$ cat src/rtl/mmu_sequencer.sv
// Sequencer for a 4x4 systolic matrix unit: buffers one job of weight columns and
// data rows, plays them into the array, captures the bottom-row results and streams them out.
module mmu_sequencer #(
  parameter int LOAD_SETTLE  = 2,
  parameter int DRAIN_CYCLES = 8,
  parameter int OUT_DELAY    = 4
) (
  input  logic        clk,
  input  logic        rst_n,
  input  logic        start,
  input  logic        in_valid,
  output logic        in_ready,
  input  logic [31:0] in_data,
  output logic        tpu_control,
  output logic [31:0] tpu_wt_arr,
  output logic [31:0] tpu_data_arr,
  input  logic [23:0] pe30_in,
  input  logic [23:0] pe31_in,
  input  logic [23:0] pe32_in,
  input  logic [23:0] pe33_in,
  output logic        res_valid,
  input  logic        res_ready,
  output logic [95:0] res_data,
  output logic        busy,
  output logic        done
);

  typedef enum logic [2:0] {
    S_IDLE   = 3'd0,
    S_FILL   = 3'd1,
    S_LOAD   = 3'd2,
    S_SETTLE = 3'd3,
    S_STREAM = 3'd4,
    S_DRAIN  = 3'd5,
    S_OUTPUT = 3'd6
  } state_t;

  localparam logic [15:0] SETTLE_LAST = 16'(LOAD_SETTLE - 1);
  localparam logic [15:0] DRAIN_LAST  = 16'(DRAIN_CYCLES + 3);
  localparam logic [15:0] CAP_FIRST   = 16'(OUT_DELAY);
  localparam logic [15:0] CAP_LAST    = 16'(OUT_DELAY + 3);

  state_t      state_r;
  logic [15:0] cnt_r;
  logic [1:0]  kidx_r;
  logic [31:0] buf_r  [0:7];
  logic [95:0] slot_r [0:3];

  logic        in_ready_r;
  logic        ctrl_r;
  logic [31:0] wt_r;
  logic [31:0] data_r;
  logic        res_valid_r;
  logic [95:0] res_data_r;
  logic        busy_r;
  logic        done_r;

  logic [95:0] pe_word_s;
  logic        cap_hit_s;
  logic [1:0]  cap_idx_s;
  logic        beat_acc_s;

  assign in_ready     = in_ready_r;
  assign tpu_control  = ctrl_r;
  assign tpu_wt_arr   = wt_r;
  assign tpu_data_arr = data_r;
  assign res_valid    = res_valid_r;
  assign res_data     = res_data_r;
  assign busy         = busy_r;
  assign done         = done_r;

  // Result capture window: the phase counter t is cnt_r during STREAM and DRAIN.
  always_comb begin
    pe_word_s  = {pe33_in, pe32_in, pe31_in, pe30_in};
    beat_acc_s = (state_r == S_FILL) && in_valid && in_ready_r;
    cap_idx_s  = 2'(cnt_r - CAP_FIRST);
    if ((state_r == S_STREAM || state_r == S_DRAIN) &&
        (cnt_r >= CAP_FIRST) && (cnt_r <= CAP_LAST)) begin
      cap_hit_s = 1'b1;
    end else begin
      cap_hit_s = 1'b0;
    end
  end

  // Input beat buffer: slots 0-3 weight columns, slots 4-7 data rows.
  always_ff @(posedge clk) begin
    if (!rst_n) begin
      for (int i = 0; i < 8; i++) begin
        buf_r[i] <= 32'd0;
      end
    end else if (beat_acc_s) begin
      buf_r[cnt_r[2:0]] <= in_data;
    end
  end

  // Result slots sampled from the bottom PE row at t = OUT_DELAY+k.
  always_ff @(posedge clk) begin
    if (!rst_n) begin
      for (int i = 0; i < 4; i++) begin
        slot_r[i] <= 96'd0;
      end
    end else if (cap_hit_s) begin
      slot_r[cap_idx_s] <= pe_word_s;
    end
  end

  // Job sequencing FSM; every output is loaded on the edge that enters its state.
  always_ff @(posedge clk) begin
    if (!rst_n) begin
      state_r     <= S_IDLE;
      cnt_r       <= 16'd0;
      kidx_r      <= 2'd0;
      in_ready_r  <= 1'b0;
      ctrl_r      <= 1'b0;
      wt_r        <= 32'd0;
      data_r      <= 32'd0;
      res_valid_r <= 1'b0;
      res_data_r  <= 96'd0;
      busy_r      <= 1'b0;
      done_r      <= 1'b0;
    end else begin
      done_r <= 1'b0;
      case (state_r)
        S_IDLE: begin
          if (start) begin
            state_r    <= S_FILL;
            cnt_r      <= 16'd0;
            in_ready_r <= 1'b1;
            busy_r     <= 1'b1;
          end
        end
        S_FILL: begin
          if (beat_acc_s) begin
            if (cnt_r[2:0] == 3'd7) begin
              state_r    <= S_LOAD;
              cnt_r      <= 16'd0;
              in_ready_r <= 1'b0;
              ctrl_r     <= 1'b1;
              wt_r       <= buf_r[0];
            end else begin
              cnt_r <= cnt_r + 16'd1;
            end
          end
        end
        S_LOAD: begin
          if (cnt_r == 16'd3) begin
            wt_r  <= 32'd0;
            cnt_r <= 16'd0;
            if (LOAD_SETTLE == 0) begin
              state_r <= S_STREAM;
              ctrl_r  <= 1'b0;
              data_r  <= buf_r[4];
            end else begin
              state_r <= S_SETTLE;
            end
          end else begin
            cnt_r <= cnt_r + 16'd1;
            wt_r  <= buf_r[{1'b0, cnt_r[1:0] + 2'd1}];
          end
        end
        S_SETTLE: begin
          if (cnt_r == SETTLE_LAST) begin
            state_r <= S_STREAM;
            cnt_r   <= 16'd0;
            ctrl_r  <= 1'b0;
            data_r  <= buf_r[4];
          end else begin
            cnt_r <= cnt_r + 16'd1;
          end
        end
        S_STREAM, S_DRAIN: begin
          if (state_r == S_STREAM && cnt_r < 16'd3) begin
            data_r <= buf_r[{1'b1, cnt_r[1:0] + 2'd1}];
          end else begin
            data_r <= 32'd0;
          end
          if (cnt_r == DRAIN_LAST) begin
            state_r     <= S_OUTPUT;
            cnt_r       <= 16'd0;
            kidx_r      <= 2'd0;
            res_valid_r <= 1'b1;
            res_data_r  <= slot_r[0];
          end else begin
            cnt_r <= cnt_r + 16'd1;
            if (cnt_r == 16'd3) begin
              state_r <= S_DRAIN;
            end
          end
        end
        S_OUTPUT: begin
          if (res_ready) begin
            if (kidx_r == 2'd3) begin
              state_r     <= S_IDLE;
              kidx_r      <= 2'd0;
              res_valid_r <= 1'b0;
              res_data_r  <= 96'd0;
              busy_r      <= 1'b0;
              done_r      <= 1'b1;
            end else begin
              kidx_r     <= kidx_r + 2'd1;
              res_data_r <= slot_r[kidx_r + 2'd1];
            end
          end
        end
        default: begin
          state_r     <= S_IDLE;
          cnt_r       <= 16'd0;
          kidx_r      <= 2'd0;
          in_ready_r  <= 1'b0;
          ctrl_r      <= 1'b0;
          wt_r        <= 32'd0;
          data_r      <= 32'd0;
          res_valid_r <= 1'b0;
          res_data_r  <= 96'd0;
          busy_r      <= 1'b0;
        end
      endcase
    end
  end

endmodule

$ cat config.mk
export PLATFORM = asap7
export DESIGN_NAME = mmu_sequencer
export DESIGN_NICKNAME = d
export VERILOG_FILES = /design/src/rtl/mmu_sequencer.sv
export SDC_FILE = /design/constraint.sdc
export NUM_CORES = 1
export LEC_CHECK = 0
export BUFFER_PORTS_ARGS = -buffer_cell BUFx2_ASAP7_75t_R
export CAP_MARGIN = 15
export CORE_ASPECT_RATIO = 0.75
export CORE_MARGIN = 3
export CORE_UTILIZATION = 43
export CORNER = WC
export CTS_BUF_LIST = BUFx4_ASAP7_75t_R
export DETAILED_ROUTE_END_ITERATION = 8
export GPL_ROUTABILITY_DRIVEN = 0
export PLACE_DENSITY = 0.76
export REMOVE_ABC_BUFFERS = 1
export SLEW_MARGIN = 20
export SYNTH_ARGS = -nofsm -noshare
export SYNTH_HDL_FRONTEND = slang
export SYNTH_SLANG_ARGS = --single-unit
$ cat constraint.sdc
# times in ps, capacitances in fF
create_clock -name clk -period 525 [get_ports clk]
set_input_delay 0 -clock clk [delete_from_list [all_inputs] [get_ports clk]]
set_output_delay 0 -clock clk [all_outputs]
set_load 2 [all_outputs]
$ cat asap7_excerpts/config.mk
# From asap7/config.mk (excerpt)
# A value set with ?= is a default, which the design's own settings replace.
export DONT_USE_CELLS          = *x1p*_ASAP7* *xp*_ASAP7*
export DONT_USE_CELLS          += SDF* ICG*
export MIN_ROUTING_LAYER       ?= M2
export MIN_CLK_ROUTING_LAYER   ?= M4
export MAX_ROUTING_LAYER       ?= M7
$ cat asap7_excerpts/tech.lef
# From asap7/lef/asap7_tech_1x_201209.lef (excerpt)
LAYER M2
  TYPE ROUTING ;
  DIRECTION HORIZONTAL ;
  WIDTH 0.018 ;
  PITCH 0.045 0.036 ;
END M2
LAYER M3
  TYPE ROUTING ;
  DIRECTION VERTICAL ;
  PITCH 0.036 ;
  WIDTH 0.018 ;
END M3
LAYER M4
  TYPE ROUTING ;
  DIRECTION HORIZONTAL ;
  PITCH 0.048 ;
  WIDTH 0.024 ;
END M4
LAYER M5
  TYPE ROUTING ;
  DIRECTION VERTICAL ;
  PITCH 0.048 ;
  WIDTH 0.024 ;
END M5
LAYER M6
  TYPE ROUTING ;
  DIRECTION HORIZONTAL ;
  PITCH 0.064 ;
  WIDTH 0.032 ;
END M6
LAYER M7
  TYPE ROUTING ;
  DIRECTION VERTICAL ;
  PITCH 0.064 ;
  WIDTH 0.032 ;
  TYPE ROUTING ;
  DIRECTION VERTICAL ;
END M7
# From asap7/lef/asap7sc7p5t_28_R_1x_220121a.lef (excerpt)
SITE asap7sc7p5t
  CLASS CORE ;
  SIZE 0.054 BY 0.270 ;
END asap7sc7p5t
$ cat asap7_excerpts/setRC.tcl
# From asap7/setRC.tcl (excerpt)
# kohm/um and fF/um, for estimates until the routed wires are extracted.
set_layer_rc -layer M2 -resistance 4.62311E-02 -capacitance 1.84542E-01
set_layer_rc -layer M3 -resistance 3.63251E-02 -capacitance 1.53955E-01
set_layer_rc -layer M4 -resistance 2.03083E-02 -capacitance 1.89434E-01
set_layer_rc -layer M5 -resistance 1.93005E-02 -capacitance 1.71593E-01
set_layer_rc -layer M6 -resistance 1.18619E-02 -capacitance 1.76146E-01
set_layer_rc -layer M7 -resistance 1.25311E-02 -capacitance 1.47030E-01
set_wire_rc -signal -resistance 3.23151E-02 -capacitance 1.73323E-01
set_wire_rc -clock -resistance 5.13971E-02 -capacitance 1.44549E-01
$ cat asap7_excerpts/cells.lib
/* Excerpt of the cell library that the flow read, with its values unchanged. It holds, for a
   selection of cell families, the type with the most total area after synthesis of run 1. It also
   covers part of the worst setup path after layout of run 1. Some of that path's arcs have their
   delay table, in full. Of an arc's conditions, only those that set its delay on the path are kept.
   Units and nominal conditions, the same in each file, are given once. Other cells, attributes and
   tables are omitted. */
/* asap7/lib/NLDM/asap7sc7p5t_AO_RVT_SS_nldm_211120.lib.gz */
library (asap7sc7p5t_AO_RVT_SS_nldm_211120) {
  delay_model : table_lookup;
  capacitive_load_unit (1,ff);
  leakage_power_unit : "1pW";
  time_unit : "1ps";
  voltage_unit : "1V";
  nom_temperature : 100;
  nom_voltage : 0.63;
  operating_conditions (PVT_0P63V_100C) {
    process : 1;
    temperature : 100;
    voltage : 0.63;
  }
  lu_table_template (delay_template_7x7_x1) {
    variable_1 : input_net_transition;
    variable_2 : total_output_net_capacitance;
  }
  cell (AO32x1_ASAP7_75t_R) {
    area : 0.11664;
    leakage_power () {
      value : 1602.66;
    }
    pin (Y) {
      direction : output;
      function : "(A1 * A2 * A3) + (B1 * B2)";
      timing () {
        related_pin : "B1";
        timing_sense : positive_unate;
        timing_type : combinational;
        when : "(A1 * A2 * !A3 * B2)";
        cell_fall (delay_template_7x7_x1) {
          index_1 ("5, 10, 20, 40, 80, 160, 320");
          index_2 ("0.72, 1.44, 2.88, 5.76, 11.52, 23.04, 46.08");
          values ( \
            "42.4077, 47.6531, 56.3543, 71.5265, 100.015, 156, 267.51", \
            "43.5939, 48.8593, 57.5465, 72.7447, 101.227, 157.206, 268.717", \
            "46.2675, 51.5442, 60.2453, 75.4225, 103.915, 159.905, 271.419", \
            "52.4547, 57.7129, 66.4182, 81.6051, 110.09, 166.094, 277.609", \
            "63.6341, 69.0472, 77.8756, 93.0888, 121.569, 177.592, 289.085", \
            "79.5683, 85.2934, 94.5425, 110.24, 139.163, 195.131, 306.596", \
            "100.477, 106.765, 116.512, 132.692, 161.716, 218.307, 329.899" \
          );
        }
      }
    }
    pin (A1) {
      direction : input;
      capacitance : 0.466978;
    }
    pin (A2) {
      direction : input;
      capacitance : 0.382854;
    }
    pin (A3) {
      direction : input;
      capacitance : 0.431154;
    }
    pin (B1) {
      direction : input;
      capacitance : 0.415392;
    }
    pin (B2) {
      direction : input;
      capacitance : 0.373094;
    }
  }
}
/* asap7/lib/NLDM/asap7sc7p5t_INVBUF_RVT_SS_nldm_220122.lib.gz */
library (asap7sc7p5t_INVBUF_RVT_SS_nldm_211120) {
  lu_table_template (delay_template_7x7_x1) {
    variable_1 : input_net_transition;
    variable_2 : total_output_net_capacitance;
  }
  cell (BUFx2_ASAP7_75t_R) {
    area : 0.0729;
    leakage_power () {
      value : 1885.9;
    }
    pin (Y) {
      direction : output;
      function : "A";
    }
    pin (A) {
      direction : input;
      capacitance : 0.5065;
    }
  }
  cell (INVx1_ASAP7_75t_R) {
    area : 0.04374;
    leakage_power () {
      value : 707.158;
    }
    pin (Y) {
      direction : output;
      function : "!A";
    }
    pin (A) {
      direction : input;
      capacitance : 0.578766;
    }
  }
  cell (INVx2_ASAP7_75t_R) {
    area : 0.05832;
    pin (Y) {
      direction : output;
      function : "!A";
      timing () {
        related_pin : "A";
        timing_sense : negative_unate;
        timing_type : combinational;
        cell_rise (delay_template_7x7_x1) {
          index_1 ("5, 10, 20, 40, 80, 160, 320");
          index_2 ("1.44, 2.88, 5.76, 11.52, 23.04, 46.08, 92.16");
          values ( \
            "9.24584, 13.9292, 23.2217, 41.7422, 78.5059, 152.194, 299.513", \
            "10.9434, 15.7006, 24.985, 43.476, 80.2601, 153.899, 301.223", \
            "14.43, 19.3887, 28.6687, 47.0249, 83.9176, 157.628, 304.745", \
            "19.1038, 26.0429, 36.1645, 54.5015, 91.3986, 164.954, 312.827", \
            "25.2373, 34.8508, 49.1032, 69.9361, 106.631, 179.957, 326.987", \
            "33.0349, 46.119, 65.9546, 95.3076, 137.415, 210.504, 357.275", \
            "42.7588, 60.8245, 88.3944, 128.872, 187.182, 271.311, 419" \
          );
        }
      }
    }
    pin (A) {
      direction : input;
      capacitance : 1.10936;
    }
  }
}
/* asap7/lib/NLDM/asap7sc7p5t_OA_RVT_SS_nldm_211120.lib.gz */
library (asap7sc7p5t_OA_RVT_SS_nldm_211120) {
  cell (OA211x2_ASAP7_75t_R) {
    area : 0.11664;
    leakage_power () {
      value : 2244.72;
    }
    pin (Y) {
      direction : output;
      function : "(A1 * B * C) + (A2 * B * C)";
    }
    pin (A1) {
      direction : input;
      capacitance : 0.452518;
    }
    pin (A2) {
      direction : input;
      capacitance : 0.481403;
    }
    pin (B) {
      direction : input;
      capacitance : 0.364942;
    }
    pin (C) {
      direction : input;
      capacitance : 0.375156;
    }
  }
}
/* asap7/lib/NLDM/asap7sc7p5t_SEQ_RVT_SS_nldm_220123.lib */
library (asap7sc7p5t_SEQ_RVT_SS_nldm_220123) {
  cell (DFFHQNx1_ASAP7_75t_R) {
    area : 0.2916;
    leakage_power () {
      value : 3148.24;
    }
    pin (QN) {
      direction : output;
      function : "IQN";
    }
    pin (CLK) {
      direction : input;
      capacitance : 0.446638;
    }
    pin (D) {
      direction : input;
      capacitance : 0.524726;
    }
    ff (IQN,IQNN) {
      clocked_on : "CLK";
      next_state : "!D";
    }
  }
}
# == The excerpt's cells in the synthesized netlist of run 1 ==
# synth_cell_usage
cell_type,n,total_area_um2
DFFHQNx1,826,240.862
BUFx2,878,64.006
AO32x1,418,48.756
INVx1,819,35.823
OA211x2,232,27.060
other types (33),1361,134.355
total,4534,550.862

# == Worst setup path after layout of run 1, arc by arc ==
# With extracted wires. A load is pins plus wire; the timer also models wire resistance, so a delay can differ from the table's value at that load.
# layout_path_start
path_type,reg2reg
launch_clock_arrival_ps,185.5
# layout_arcs
cell_type,arc,edge_in_out,wire_delay_in_ps,input_slew_ps,fanout,load_cap_fF,cell_delay_ps
DFFHQNx2,CLK->QN,rise->fall,0.0,28.2,2,2.37,101.9
INVx2,A->Y,fall->rise,0.1,45.2,2,2.29,24.1
AND2x4,A->Y,rise->rise,0.2,28.6,2,2.37,32.4
AND3x1,C->Y,rise->rise,0.2,17.5,2,1.74,44.9
AND5x2,A->Y,rise->rise,0.2,35.3,5,5.61,68.0
AOI21x1,A1->Y,rise->fall,0.7,55.5,2,1.70,30.0
BUFx8,A->Y,fall->fall,0.1,45.4,64,46.78,65.9
AO32x1,B1->Y,fall->fall,40.5,145.1,1,0.60,75.6
BUFx2,A->Y,fall->fall,0.0,20.7,1,0.60,30.5
# layout_path_end
arrival_ps,700.9
t_required_ps,701.1
setup_slack_ps,0.2

==> results of run 1 <==
cells in the final DEF (no fill, tap or decap), drive strengths merged:
master  count
BUF      1517
INV       843
DFFHQN    826
AO21      437
AO32      418
AND3      275
OA211     232
NAND2     170
AND2      101
OAI22      78
AO221      77
NOR2       44
OA21       31
OA22       19
OA33       19
OR3        14
AOI21      10
AND4       10
OR2         6
OR4         5
XOR2        5
AND5        5
OR5         3
OAI21       3
OA31        2
XNOR2       2
AO33        1
AOI22       1
AOI221      1
critical path: stages (launching register included):
cell and delay [ps]:
DFFHQNx2 102, INVx2 24, AND2x4 32, AND3x1 45, AND5x2 68, AOI21x1 30, BUFx8 66, AO32x1 76
BUFx2 30
per-stage QoR:
step / utilization / setup slack, ps / TNS, ps
6_report: 0.488 / 0.239 / 0
5_1_grt: 0.488 / -7.49 / -112
4_1_cts: 0.484 / 7.90 / 0
3_5_place_dp: 0.419 / 18.1 / 0
3_3_place_gp: 0.419 / 20.1 / 0
2_1_floorplan: - / -1456 / -961894
report_power, final:
group          internal (mW)  switching [mW]  total (mW)
registers               1.59          0.0421        1.63
clock network          0.528           0.528        1.06
logic                  0.332           0.454       0.792
total                   2.45            1.02        3.48
registers in the layout, indices dropped and copies added, names as in the netlist:
name / flops
slot_r: 384
buf_r: 256
res_data: 96
tpu_data_arr: 32
tpu_wt_arr: 32
cnt_r: 16
state_r: 3
kidx_r: 2
busy: 1
done: 1
in_ready: 1
res_valid: 1
tpu_control: 1
cell type report:
cell class | instances | share of cell area
multi-input cells | 1969 | 0.335
clock buffers | 195 | 0.0324
clock inverters | 24 | 0.00280
inverters | 819 | 0.0585
well taps | 283 | 0.0134
flip-flops and latches | 826 | 0.392
repair buffers | 1322 | 0.165
repair_timing:
action / CTS / global route
setup buffers: 0 / 1
hold buffers: 830 / 49
gates resized for setup: 0 / 11
setup endpoints to repair: 0 / 116
hold endpoints to repair: 739 / 156
final timing paths:
path / start / end / slack (ps) / cells after the start
min reg2reg: slot_r[0][27]$_SDFFCE_PN0P_ / slot_r[0][27]$_SDFFCE_PN0P_ / 95 / 2
max: state_r[2]$_SDFFE_PN0P_ / slot_r[2][11]$_SDFFCE_PN0P_ / 0.2 / 8
min: pe32_in[0] / slot_r[0][48]$_SDFFCE_PN0P_ / 19 / 8
max reg2reg: state_r[2]$_SDFFE_PN0P_ / slot_r[2][11]$_SDFFCE_PN0P_ / 0.2 / 8
logic make-up (layout without fill, tap and decap cells):
kind of cell    count (synthesis)  in the layout
flops                         826            826
buf+inv                      1739           2360
xor+xnor                        7              7
compound gates               1329           1329
simple gates                  633            633
layer usage:
layer	GRT usage	vias to the layer above	wire (microns)
M7	0.000829	-	15
M6	0	2	4
M5	0.0341	8	874
M4	0.0245	675	2100
M3	0.195	4094	7130
M2	0.198	22300	4340
M1	-	16100	-
==> flow_summary.json, run 1 <==
{
  "fin_skew_ps": 17.4,
  "ant_nets": 0,
  "vias": 43200,
  "hold_slack_ps": 19.0,
  "die_h_microns": 37.0,
  "ys_ff_latch": 826,
  "grt.overflow.total": 0,
  "synth-async-reset-ratio": 0,
  "syn_area_per_cell_sq_um": 0.121,
  "synth-main-ff-cell": "DFFHQNx1",
  "drc": 0,
  "yosys-top-cells-count": "878 x BUFx2, 826 x DFFHQNx1, 819 x INVx1, 437 x AO21x1, 418 x AO32x1",
  "period_needed_ps": 525,
  "ir_drop_mv": 2.24,
  "fin_crit_sh": 1.00,
  "ys_seq_area_frac": 0.437,
  "netlist_top_cells_area": "DFFHQNx1 44%, BUFx2 12%, AO32x1 8.9%, AO21x1 6.9%, INVx1 6.5%",
  "finalWirelength_mm": 14.5,
  "dp.cells": 4335,
  "required_ps": 701,
  "critPathLaunchType": "flip-flop",
  "tightest_slew_ps": 281,
  "coreArea_sq_um": 1260,
  "power_mw": 3.48,
  "slew_violations": 0,
  "synthAdderAreaFrac": 0,
  "final_cells": 5438,
  "drtIter0Drc": 1564,
  "grtUsageTotal": 0.0932,
  "setup_viol": 0,
  "crit_fanout": 64,
  "netlist_instances": 4534,
  "synth_compound_area_frac": 0.268,
  "cts_sinks": 826,
  "synthXorXnorAreaFrac": 0.00204,
  "crit_path_end_kind": "flip-flop",
  "cts_tree": "done",
  "multi_input_area_sq_um": 206,
  "p_leak_nw": 8260,
  "dpl_cell_area_sq_um": 527,
  "drt_first_pass_iters": 5,
  "rows": 113,
  "status": "completed",
  "clk_path_buf_depth": 3,
  "cts_buffers": 143,
  "die_area_sq_um": 1750,
  "hp-class": "in -> reg",
  "hold_viol_final": 0,
  "via_per_inst": 7.94,
  "crit_type": "reg -> reg",
  "yosysMostFrequentCell": "BUFx2",
  "die-width_microns": 47.3,
  "fin_nets": 5214,
  "grt_max_degree": 102,
  "synth_area_leader_cell": "DFFHQNx1",
  "arrival_ps": 701,
  "wire_per_inst_microns": 2.66,
  "h-tree-depth": 4,
  "powerDensity_nw_per_um2": 5670,
  "fmax_mhz": 1910,
  "num_antenna_cells": 0,
  "grt_pass1_vias": 38300,
  "maxCapViolations": 0,
  "relSlewSlack": 0.123,
  "area_growth_pct": 11.5,
  "n_fill_cell": 5530,
  "clk_latency_ps": 185,
  "cts-root-buf": "BUFx4",
  "clk_pin_slew_ps": 28,
  "regArea_sq_um": 241,
  "port_buffers": 297,
  "grt_pass1_wl_mm": 21.1,
  "yosys.area_share.simple": 0.102,
  "final_layout_size_suffix_gt1_frac": 0.383,
  "yosys_warnings": 1,
  "synth_top_area_share": 0.437,
  "start_util": 0.438,
  "final_cell_area_sq_um": 614,
  "synth_comb_area_leader": "compound AO/OA/AOI/OAI gates",
  "dp_hpwl_mm": 8.48,
  "grt_setup_unrepaired": "yes",
  "yosysUniqueCellTypes": 38,
  "ios": 298,
  "synthesis.area_sq_um": 551
}
No activity file was read; power rests on OpenSTA's default activity.
==> run 2, diff against run 1 <==
- CORE_UTILIZATION: 43 -> 55
- PLACE_DENSITY: 0.76 -> 0.9
==> run 2 against run 1 <==
Effect of this change: the run now ends with negative setup slack unresolved; global-route usage grew 4.0 points; routed wire length rose by 18%; final area is 0.88% lower; setup slack lost 13 ps; largest power group unchanged; first-iteration DRC count up 26%; fmax down 2.4%; die area fell by 19%; total power increased by 2.4%; utilization increased by 13 points; clock power grew 7%.
==> flow_summary.json, run 2 (synthesis gave the netlist of run 1 again) <==
{
  "status": "finished with violations",
  "violations": "negative setup slack",
  "cp_cell_sequence": "AND4x1 > AND3x4 > AOI21x1 > OR3x2 > BUFx4f > AO221x1 > OA211x2",
  "grt_pass1_vias": 42300,
  "hold_slack_ps": 10.3,
  "period_needed_ps": 538,
  "fin_skew_ps": 18.7,
  "port_buffers": 297,
  "crit_fanout": 27,
  "hold_viol_final": 0,
  "fmax_mhz": 1860,
  "gr-usage-m3": 0.281,
  "drtIter0Drc": 1963,
  "m2Wirelength_mm": 3.83,
  "vias": 46900,
  "regArea_sq_um": 241,
  "start_util": 0.559,
  "cp_top_family": "simple AND/OR/NAND/NOR gates",
  "slew_violations": 0,
  "m4_length_mm": 3.13,
  "fin_nets": 5128,
  "cp_slowest_cell": "DFFHQNx1",
  "cts_sinks": 826,
  "use_m4": 0.0397,
  "largest_register": "slot_r",
  "clk_path_buf_depth": 3,
  "largest_reg_flops": 384,
  "dp.cells": 4294,
  "fin_crit_sh": 1.02,
  "area_growth_pct": 10.5,
  "busiest_layer": "M3",
  "num_antenna_cells": 0,
  "coreArea_sq_um": 986,
  "clk_pin_slew_ps": 33,
  "ir_drop_mv": 3.46,
  "cts_buffers": 139,
  "final_layout_size_suffix_gt1_frac": 0.374,
  "power_mw": 3.56,
  "grt.overflow.total": 0,
  "clk_latency_ps": 188,
  "hp-class": "in -> reg",
  "wire_per_inst_microns": 3.19,
  "die_area_sq_um": 1420,
  "multi_input_area_sq_um": 206,
  "critPathLaunchType": "flip-flop",
  "grt_max_degree": 142,
  "m2_usage": 0.249,
  "crit_path_end_kind": "flip-flop",
  "required_ps": 700,
  "die_h_microns": 33.4,
  "maxCapViolations": 0,
  "setup_viol": 117,
  "h-tree-depth": 4,
  "final_cells": 5333,
  "cts_tree": "done",
  "arrival_ps": 713,
  "crit_type": "reg -> reg",
  "dp_hpwl_mm": 8.19,
  "powerDensity_nw_per_um2": 5850,
  "layout_common_cells": "1152 x BUFx2, 822 x DFFHQNx1, 816 x INVx1, 437 x AO21x1, 418 x AO32x1",
  "via_per_inst": 8.80,
  "drc": 0,
  "dpl_cell_area_sq_um": 525,
  "finalSetupTns_ps": -506,
  "path_buf_inv": 1,
  "drt_first_pass_iters": 5,
  "grtUsageTotal": 0.133,
  "final_cell_area_sq_um": 609,
  "pre_cts_ws_ps": 20.9,
  "tightest_slew_ps": 287,
  "die-width_microns": 42.5,
  "slowest_delay_ps": 98,
  "ant_nets": 0,
  "final_common_cell": "BUFx2",
  "finalWirelength_mm": 17.0,
  "p_leak_nw": 8170,
  "final_util": 0.618,
  "m3_length_mm": 8.35,
  "grt_pass1_wl_mm": 24.1,
  "n_fill_cell": 3290,
  "ios": 298,
  "rows": 100,
  "cts-root-buf": "BUFx4",
  "setup_ws_ps": -12.7,
  "relSlewSlack": 0.102
}
-- run 2: what timing repair did --
item	4_1_cts	5_1_grt
hold buffers	790	13
gates resized for setup	0	19
setup buffers	0	6
endpoints found under the hold margin	683	48
setup endpoints to repair	0	218
-- run 2: path summary, 6_finish.rpt --
kind | from | cells past startpoint | to | slack (ps)
max reg2reg | cnt_r[13]$_SDFFE_PN0P_ | 7 | res_data[26]$_SDFFE_PN0P_ | -13
min | pe30_in[8] | 8 | slot_r[0][8]$_SDFFCE_PN0P_ | 10
min reg2reg | slot_r[0][66]$_SDFFCE_PN0P_ | 2 | slot_r[0][66]$_SDFFCE_PN0P_ | 95
max | cnt_r[13]$_SDFFE_PN0P_ | 7 | res_data[26]$_SDFFE_PN0P_ | -13
-- run 2: area by class of cell --
| type | count | area share |
|---|---|---|
| timing repair buffer | 1240 | 0.157 |
| sequential | 826 | 0.396 |
| clock buffer | 200 | 0.0335 |
| multi-input combinational | 1969 | 0.338 |
| tap | 251 | 0.0120 |
| clock inverter | 28 | 0.00460 |
| inverter | 819 | 0.0590 |
-- run 2: where the power goes --
group	switching, mW	leakage [nW]	total [mW]	internal [mW]
Sequential	0.0463	2080	1.63	1.59
Clock	0.579	363	1.13	0.546
Combinational	0.474	5730	0.803	0.323
-- run 2: layer usage --
metal	share of wire	vias up
M3	0.49	6431
M7	0.0031	-
M4	0.18	1444
M1	-	15900
M5	0.096	44
M6	0.0021	18
M2	0.23	23100
-- run 2: tightest hold or removal path, stage by stage --
cell    delay, ps
BUFx2          23
BUFx2          28
BUFx2          27
BUFx2          26
BUFx2          26
BUFx2          27
BUFx2          33
AO32x1         37
==> run 3, diff against run 2 <==
- BUFFER_PORTS_ARGS: -buffer_cell BUFx2_ASAP7_75t_R -> -buffer_cell BUFx4_ASAP7_75t_R
==> run 3 against run 2 <==
Effect of this change: the run still ends with negative setup slack unresolved; sequential share of layout area fell by 0.50 points; utilization grew 0.79 points; hold slack improved by 2.2 ps; combinational power rose by 5.0%; clock power barely moved; total power up 0.71%; clock skew fell by 0.32 ps; count of clock-buffer cells in the layout decreased by 7; routed wire length is 0.72% lower; cell count down 0.23%; global-route usage barely moved; critical path depth stayed put; critical path type unchanged; highest routed layer unchanged.
==> flow_summary.json, run 3 (synthesis gave the netlist of run 1 again) <==
{
  "status": "finished with violations",
  "violations": "negative setup slack",
  "required_ps": 702,
  "fin_crit_sh": 1.02,
  "setup_ws_ps": -7.88,
  "final_layout_size_suffix_gt1_frac": 0.372,
  "dp.cells": 4304,
  "drc": 0,
  "grt.overflow.total": 0,
  "r2r_cells": 7,
  "hold-path-cell-count": 7,
  "grt_pass1_vias": 42100,
  "grt_max_degree": 98,
  "ir_drop_mv": 3.46,
  "hp-class": "in -> reg",
  "die-width_microns": 42.5,
  "arrival_ps": 709,
  "tightest_slew_ps": 251,
  "fin_skew_ps": 18.4,
  "die_area_sq_um": 1420,
  "final_cells": 5321,
  "dp_hpwl_mm": 8.36,
  "vias": 46600,
  "rows": 100,
  "die_h_microns": 33.4,
  "n_fill_cell": 3318,
  "slew_violations": 0,
  "port_buffers": 297,
  "path_buf_inv": 3,
  "powerDensity_nw_per_um2": 5820,
  "min-delay-start": "in_data[3]",
  "ios": 298,
  "layout_common_cells": "832 x BUFx2, 822 x DFFHQNx1, 817 x INVx1, 489 x BUFx4, 437 x AO21x1",
  "via_per_inst": 8.76,
  "slowest_delay_ps": 97,
  "reg2reg_slack_ps": -8,
  "crit_type": "reg -> reg",
  "ant_nets": 0,
  "start_util": 0.559,
  "relSlewSlack": 0.216,
  "area_growth_pct": 11.9,
  "grtUsageTotal": 0.133,
  "finalSetupTns_ps": -56.7,
  "cp_top_family": "compound AO/OA/AOI/OAI gates",
  "maxCapViolations": 0,
  "critPathLaunchType": "flip-flop",
  "crit_path_frequent_cell": "OA211x2",
  "clk_path_buf_depth": 3,
  "coreArea_sq_um": 986,
  "crit_fanout": 60,
  "postCtsSetupBuffers": 0,
  "drtIter0Drc": 1943,
  "r2r_end": "res_data[21]$_SDFFE_PN0P_",
  "cts-root-buf": "BUFx4",
  "largest_reg_flops": 384,
  "final_util": 0.625,
  "hold_viol_final": 0,
  "regToRegStartpoint": "state_r[2]$_SDFFE_PN0P_",
  "cts_sinks": 826,
  "largest_register": "slot_r",
  "cp_slowest_cell": "DFFHQNx2",
  "grt_pass1_wl_mm": 24.1,
  "period_needed_ps": 533,
  "final_common_cell": "BUFx2",
  "clk_latency_ps": 189,
  "setup_viol": 14,
  "fmax_mhz": 1880,
  "clk_pin_slew_ps": 30,
  "fin_nets": 5121,
  "cts_tree": "done",
  "crit_path_end_kind": "flip-flop",
  "cts_buffers": 139,
  "drt_first_pass_iters": 5,
  "min_to": "buf_r[0][3]$_SDFFCE_PN0P_",
  "wire_per_inst_microns": 3.18,
  "cp_cell_sequence": "INVx1 > BUFx3 > NAND2x1 > AO21x1 > OA211x2 > BUFx6f > OA211x2",
  "finalWirelength_mm": 16.9,
  "p_leak_nw": 8590,
  "h-tree-depth": 4,
  "num_antenna_cells": 0
}
==> run 3: cell count changes in the layout (fill, tap and decap cells not counted), sizes merged <==
cell / before / now
CKINVDC: 3 / 2
BUF: 1440 / 1426
INV: 844 / 847
==> run 3: report_power, final <==
part           total (mW)  switching [mW]  internal (mW)
Combinational       0.843           0.474          0.363
Clock                1.11           0.582          0.529
Sequential           1.63          0.0454           1.59
Total                3.59            1.10           2.48
==> run 3: stage by stage <==
stage               setup slack [ps]  hold WS (ps)  instance area (sq um)  power (mW)
CTS                             2.84        0.0654                    613        3.50
floorplan                      -1456          2.86                    482        2.15
global placement                25.4          55.1                    535        2.41
detailed placement              22.0          54.4                    535        2.42
finish                         -7.88          12.6                    616        3.59
global route                  -0.959         0.732                    616        3.64
==> run 3: cell type report <==
class                           count  area, sq um  share of cell area
Inverter                          819         35.9              0.0582
Clock inverter                     30         2.76             0.00447
Sequential cell                   826          241               0.391
Timing Repair Buffer             1233          104               0.169
Clock buffer                      193         19.7              0.0320
Tap cell                          251         7.32              0.0119
Multi-Input combinational cell   1969          206               0.333
==> run 3: worst min-delay path, cell delays in order <==
cell	delay, ps
BUFx2	20
BUFx2	23
BUFx2	23
BUFx4	31
BUFx2	24
BUFx2	44
AO21x1	33
==> run 3: worst max-delay path by stage <==
stage | slack, ps | start | end | depth (start not counted)
finish | -8 | state_r[2]$_SDFFE_PN0P_ | res_data[21]$_SDFFE_PN0P_ | 7
global route | -1 | cnt_r[9]$_SDFFE_PN0P_ | res_data[21]$_SDFFE_PN0P_ | 6
CTS | 3 | state_r[2]$_SDFFE_PN0P_ | buf_r[2][23]$_SDFFCE_PN0P_ | 7
detailed placement | 22 | cnt_r[9]$_SDFFE_PN0P_ | tpu_data_arr[31]$_SDFFE_PN0P_ | 7
global placement | 25 | cnt_r[9]$_SDFFE_PN0P_ | tpu_data_arr[17]$_SDFFE_PN0P_ | 7
floorplan | -1456 | state_r[2]$_SDFFE_PN0P_ | slot_r[0][0]$_SDFFCE_PN0P_ | 6
==> run 3: what timing repair did <==
action / CTS / global route
gates resized for setup: 0 / 2
hold endpoints to repair: 725 / 75
setup endpoints to repair: 0 / 47
hold buffers: 767 / 21
==> run 3: per-layer routing <==
| layer | GRT usage | up-vias | wire, microns | part of all wire |
|---|---|---|---|---|
| M7 | 0.00274 | - | 34 | 0.0020 |
| M6 | 0.000551 | 10 | 20 | 0.0012 |
| M5 | 0.0759 | 35 | 1630 | 0.096 |
| M4 | 0.0430 | 1398 | 3130 | 0.19 |
| M3 | 0.281 | 6347 | 8270 | 0.49 |
| M2 | 0.249 | 22900 | 3810 | 0.23 |
| M1 | - | 15900 | - | - |
